$ cat src/rtl/uproc_ctrl.sv
// uproc_ctrl: 3-cycle fetch/decode/execute sequencer
// driving the 8-bit ALU + accumulator/carry datapath.
module uproc_ctrl #(
  parameter int PC_WIDTH = 8,
  parameter int IW = 12
) (
  input  logic                clk,
  input  logic                Reset,
  output logic [PC_WIDTH-1:0] PAddr,
  input  logic [IW-1:0]       Instr,
  input  logic [7:0]          A,
  input  logic                CY,
  output logic [2:0]          ALUCode,
  output logic [7:0]          R,
  output logic                A_CE,
  output logic                CY_CE,
  output logic                Halted
);

  localparam logic [2:0] ALU_ADD = 3'd1;
  localparam logic [2:0] ALU_SUB = 3'd2;
  localparam logic [2:0] ALU_AND = 3'd3;
  localparam logic [2:0] ALU_OR  = 3'd4;
  localparam logic [2:0] ALU_XOR = 3'd5;
  localparam logic [2:0] ALU_NOT = 3'd6;
  localparam logic [2:0] ALU_LD  = 3'd7;

  localparam logic [3:0] OP_ADD  = 4'h1;
  localparam logic [3:0] OP_SUB  = 4'h2;
  localparam logic [3:0] OP_AND  = 4'h3;
  localparam logic [3:0] OP_OR   = 4'h4;
  localparam logic [3:0] OP_XOR  = 4'h5;
  localparam logic [3:0] OP_NOT  = 4'h6;
  localparam logic [3:0] OP_LD   = 4'h7;
  localparam logic [3:0] OP_JMP  = 4'h8;
  localparam logic [3:0] OP_JC   = 4'h9;
  localparam logic [3:0] OP_JZ   = 4'hA;
  localparam logic [3:0] OP_HALT = 4'hB;

  typedef enum logic [1:0] {
    S_FETCH,
    S_DECODE,
    S_EXEC,
    S_HALT
  } state_t;

  state_t              state;
  state_t              state_nxt;
  logic [PC_WIDTH-1:0] pc;
  logic [PC_WIDTH-1:0] pc_nxt;
  logic [IW-1:0]       ir;

  logic [3:0]          op;
  logic [PC_WIDTH-1:0] tgt;
  logic                is_alu;
  logic                is_arith;

  assign op       = ir[IW-1:IW-4];
  assign tgt      = PC_WIDTH'(ir[7:0]);
  assign is_alu   = (op != 4'h0) && !op[3];
  assign is_arith = (op == OP_ADD) || (op == OP_SUB);

  assign PAddr  = pc;
  assign R      = ir[7:0];
  assign Halted = (state == S_HALT);

  // ALU operation straight from IR; non-ALU opcodes park on LD
  always_comb begin
    ALUCode = ALU_LD;
    case (op)
      OP_ADD:  ALUCode = ALU_ADD;
      OP_SUB:  ALUCode = ALU_SUB;
      OP_AND:  ALUCode = ALU_AND;
      OP_OR:   ALUCode = ALU_OR;
      OP_XOR:  ALUCode = ALU_XOR;
      OP_NOT:  ALUCode = ALU_NOT;
      OP_LD:   ALUCode = ALU_LD;
      default: ALUCode = ALU_LD;
    endcase
  end

  // next state, next PC and datapath enables
  always_comb begin
    state_nxt = state;
    pc_nxt    = pc;
    A_CE      = 1'b0;
    CY_CE     = 1'b0;
    unique case (state)
      S_FETCH:  state_nxt = S_DECODE;
      S_DECODE: state_nxt = S_EXEC;
      S_EXEC: begin
        state_nxt = S_FETCH;
        pc_nxt    = pc + 1'b1;
        unique case (1'b1)
          is_alu: begin
            A_CE  = 1'b1;
            CY_CE = is_arith;
          end
          (op == OP_JMP): pc_nxt = tgt;
          (op == OP_JC): begin
            if (CY) pc_nxt = tgt;
          end
          (op == OP_JZ): begin
            if (A == 8'h00) pc_nxt = tgt;
          end
          (op == OP_HALT): begin
            pc_nxt    = pc;
            state_nxt = S_HALT;
          end
          default: ;
        endcase
      end
      S_HALT: ;
      default: state_nxt = S_FETCH;
    endcase
  end

  // state, PC and instruction register
  always_ff @(posedge clk or posedge Reset) begin
    if (Reset) begin
      state <= S_FETCH;
      pc    <= '0;
      ir    <= '0;
    end else begin
      state <= state_nxt;
      pc    <= pc_nxt;
      if (state == S_DECODE) ir <= Instr;
    end
  end

endmodule

$ cat config.mk
export PLATFORM = asap7
export DESIGN_NAME = uproc_ctrl
export DESIGN_NICKNAME = d
export VERILOG_FILES = /design/src/rtl/uproc_ctrl.sv
export SDC_FILE = /design/constraint.sdc
export NUM_CORES = 1
export LEC_CHECK = 0
export ABC_AREA = 1
export CAP_MARGIN = 25
export CORE_UTILIZATION = 56
export CORNER = TC
export CTS_CLUSTER_SIZE = 25
export DETAILED_ROUTE_END_ITERATION = 10
export DONT_BUFFER_PORTS = 1
export MAX_ROUTING_LAYER = M5
export PLACE_DENSITY = 0.86
export RECOVER_POWER = 50
export REMOVE_ABC_BUFFERS = 1
export SLEW_MARGIN = 20
export SYNTH_ARGS = -nofsm -noshare
export SYNTH_HDL_FRONTEND = slang
export SYNTH_SLANG_ARGS = --single-unit
$ cat constraint.sdc
# times in ps, capacitances in fF
create_clock -name clk -period 250 [get_ports clk]
set_clock_uncertainty 15 [all_clocks]
set_input_delay 0 -clock clk [delete_from_list [all_inputs] [get_ports clk]]
set_output_delay 0 -clock clk [all_outputs]
set_load 2 [all_outputs]
==> run summary <==
Cell internal pwr: 0.461 mW
DRC: 0
Root Driver: BUFx2
Synth area leaders: DFFASRHQNx1 (38%), NOR2x1 (12%), NAND2x1 (9.2%)
CP bufs+invs: 1
Clk pwr share: 6.7%
Share of layout cells above drive strength 1: 41.5%
Floorplan row count: 22
Reg-to-Reg Start: state[1]$_DFFE_PP0P_
Final setup fails: 0
Reg-to-reg endpoint: PAddr[0]$_DFFE_PP0P_
RSZ-0062 raised after global routing: yes
Startpoint class of the critical path: register
IO Pins: 45
Top cell type's share of synthesized area: 38.1%
Synth cell count leaders: NOR2x1 (29), INVx1 (23), NAND2x1 (23), DFFASRHQNx1 (22), AO21x1 (16)
Fin Setup TNS: 0 ps
Fin crit period: 246 ps
NumNets Final: 301
Final count of pins violating max slew: 0
Flops & latches, synth: 22
Largest net degree at the start of global routing: 26
Area Overhead vs Synth: 41.0%
Global-route wire length before repair: 884 µm
Max-cap viol count: 0
Clock latency at the later pin of the worst-skew pair: 49 ps
Crit path top cell by count: NOR2x1
Pleak: 21.2 nW
Min-delay worst type: input pin to asynchronous set/reset pin
Total power: 0.889 mW
Syn avg cell area: 0.128 µm²
Pwr dens: 28800 mW/mm²
Slowest Stage Delay on Critical Path: 76 ps
PortBufs: 0
Net Sw Power: 0.427 mW
Die H: 8.25 µm
DP HPWL: 314 µm
Worst endpoint data arrival time: 262 ps
Initial core utilization: 59.4%
Switch share: 48.1%
CTS tree: done
Most common cell in the netlist: NOR2x1
Worst reg2reg path depth: 5
Flop pwr share: 26.1%
Synth warn: 1
Post-synthesis sequential area ratio: 38.1%
CP Class: register to register
CTS Buf Count: 3
Max Fclk: 4060 MHz
Post-synth ARST share: 100%
N_diodes: 0
Worst Setup End Kind: register
Post-synth top area cell: DFFASRHQNx1
CP Max Fanout: 5
R2r setup slk: 4 ps
Vias in the first global route: 1822
Worst EP required: 266 ps
WL final: 614 µm
Core area: 36.9 µm²
Via density: 6.20
Clock transition at path regs: 39 ps
Crit-path cells: BUFx3, NOR2x1, OA21x2, NOR2x1, AOI21x1
Worst path slowest cell: DFFASRHQNx1
Final worst-path cycle share: 98.5%
Max Root-Sink Buffers: 2
Max VDD drop: 11200 µV
Final Util: 83.7%
WL/cell: 1.91 µm
CP delay by family, top: flip-flops
Endpoints failing hold: 0
Iter 0 DRT Violations: 14
Fillers: 141
Post-synth cell types: 27
Mapped Cells: 171
RePlAce Congestion: 0.539
Clock sink count: 22
H-tree depth: 1
DR pass1 iterations: 4
Die X: 8.25 µm
Logic pwr share: 67.3%
Worst-Margin Slew: 104 ps
Total gr overflow: 0
Top FF cell, synth: DFFASRHQNx1
Die area: 68.1 µm²
Synth Cell Area: 21.9 µm²
Gr usage total: 13.7%
Status: completed
Routed Antenna Nets: 0
Slew margin rel.: 67.5%
Vias: 1989
worst register-to-register path, delay by kind of cell (launching register included):
| family | cells | stage delay, ps |
|---|---|---|
| and+or+nand+nor | 2 | 45 |
| buffers and inverters | 1 | 27 |
| AOI/OAI and AO/OA | 2 | 65 |
| DFF | 1 | 76 |
stage by stage:
| step | hold WS (ps) | worst slack, ps | instance area [µm²] | instances |
|---|---|---|---|---|
| 2_1_floorplan | -7.09 | -14.9 | 21.7 | 179 |
| 3_3_place_gp | -6.97 | 8.50 | 24.5 | 239 |
| 3_5_place_dp | -6.84 | 2.17 | 24.5 | 239 |
| 4_1_cts | 0.767 | 0.290 | 30.3 | 318 |
| 5_1_grt | 4.60 | -2.68 | 30.9 | 321 |
| 6_report | 2.33 | 3.82 | 30.9 | 321 |
flip-flops by register name (all words and copies together) (netlist names):
signal,cells
ir,12
state,2
PAddr,8
cell type report:
class / instances / area, µm² / share of cell area [%]
Inverter: 28 / 1.49 / 4.82
Timing Repair Buffer: 93 / 7.19 / 23.3
Tap cell: 44 / 1.28 / 4.15
Sequential cell: 22 / 8.34 / 27.0
Clock buffer: 4 / 0.394 / 1.27
Tie cell: 22 / 0.962 / 3.12
Multi-Input combinational cell: 108 / 11.2 / 36.4
placed cells by master, fill, tap and decap left out, types with 2 or more instances in the layout:
cell         count
AOI21x1          8
DFFASRHQNx1     22
INVx2            4
BUFx3           18
OAI21x1         13
OR3x1            2
INVx1           21
BUFx2           76
NAND2x2          2
BUFx6f           2
AOI22x1          3
TIEHIx1         22
NAND2x1         23
AO21x1          16
OA21x2           2
NOR2x1          29
NOR2x2           2
NAND3x1          2
worst max path at each step:
stage | startpoint | to | cells after the start
after floorplan | ir[8]$_DFFE_PP0P_ | PAddr[5]$_DFFE_PP0P_ | 5
after global placement | ir[8]$_DFFE_PP0P_ | PAddr[5]$_DFFE_PP0P_ | 6
after detailed placement | ir[8]$_DFFE_PP0P_ | PAddr[5]$_DFFE_PP0P_ | 6
after CTS | ir[8]$_DFFE_PP0P_ | PAddr[7]$_DFFE_PP0P_ | 7
after global routing | ir[9]$_DFFE_PP0P_ | PAddr[0]$_DFFE_PP0P_ | 7
final | state[1]$_DFFE_PP0P_ | PAddr[0]$_DFFE_PP0P_ | 5
kinds of logic after synthesis:
family / count (synthesis) / share of synthesized area (%)
compound gates: 42 / 20.6
xor+xnor: 1 / 0.732
buf+inv: 41 / 11.7
flops: 22 / 38.1
other cells: 1 / 0.200
simple gates: 64 / 28.7
power by group through the flow:
stage	combinational (mW)	clock, mW	sequential, mW
3_5_place_dp	0.465	0	0.234
6_report	0.598	0.0592	0.232
5_1_grt	0.619	0.0618	0.233
4_1_cts	0.556	0.0579	0.229
2_1_floorplan	0.361	0	0.244
3_3_place_gp	0.458	0	0.232
routing by layer:
layer | wire [µm] | track usage, %
M5 | 37 | 5.09
M6 | 0 | -
M7 | 0 | -
M3 | 333 | 24.0
M2 | 174 | 19.7
M4 | 70 | 2.21
repair_timing:
item                                    CTS  global route
endpoints found under the setup margin    1            16
pin swaps                                 0             3
gates cloned                              0             1
setup buffers                             2             2
resized for setup                         0             4
hold buffers                             73             0
hold endpoints to repair                 42             0
No activity file was read; power rests on OpenSTA's default activity.
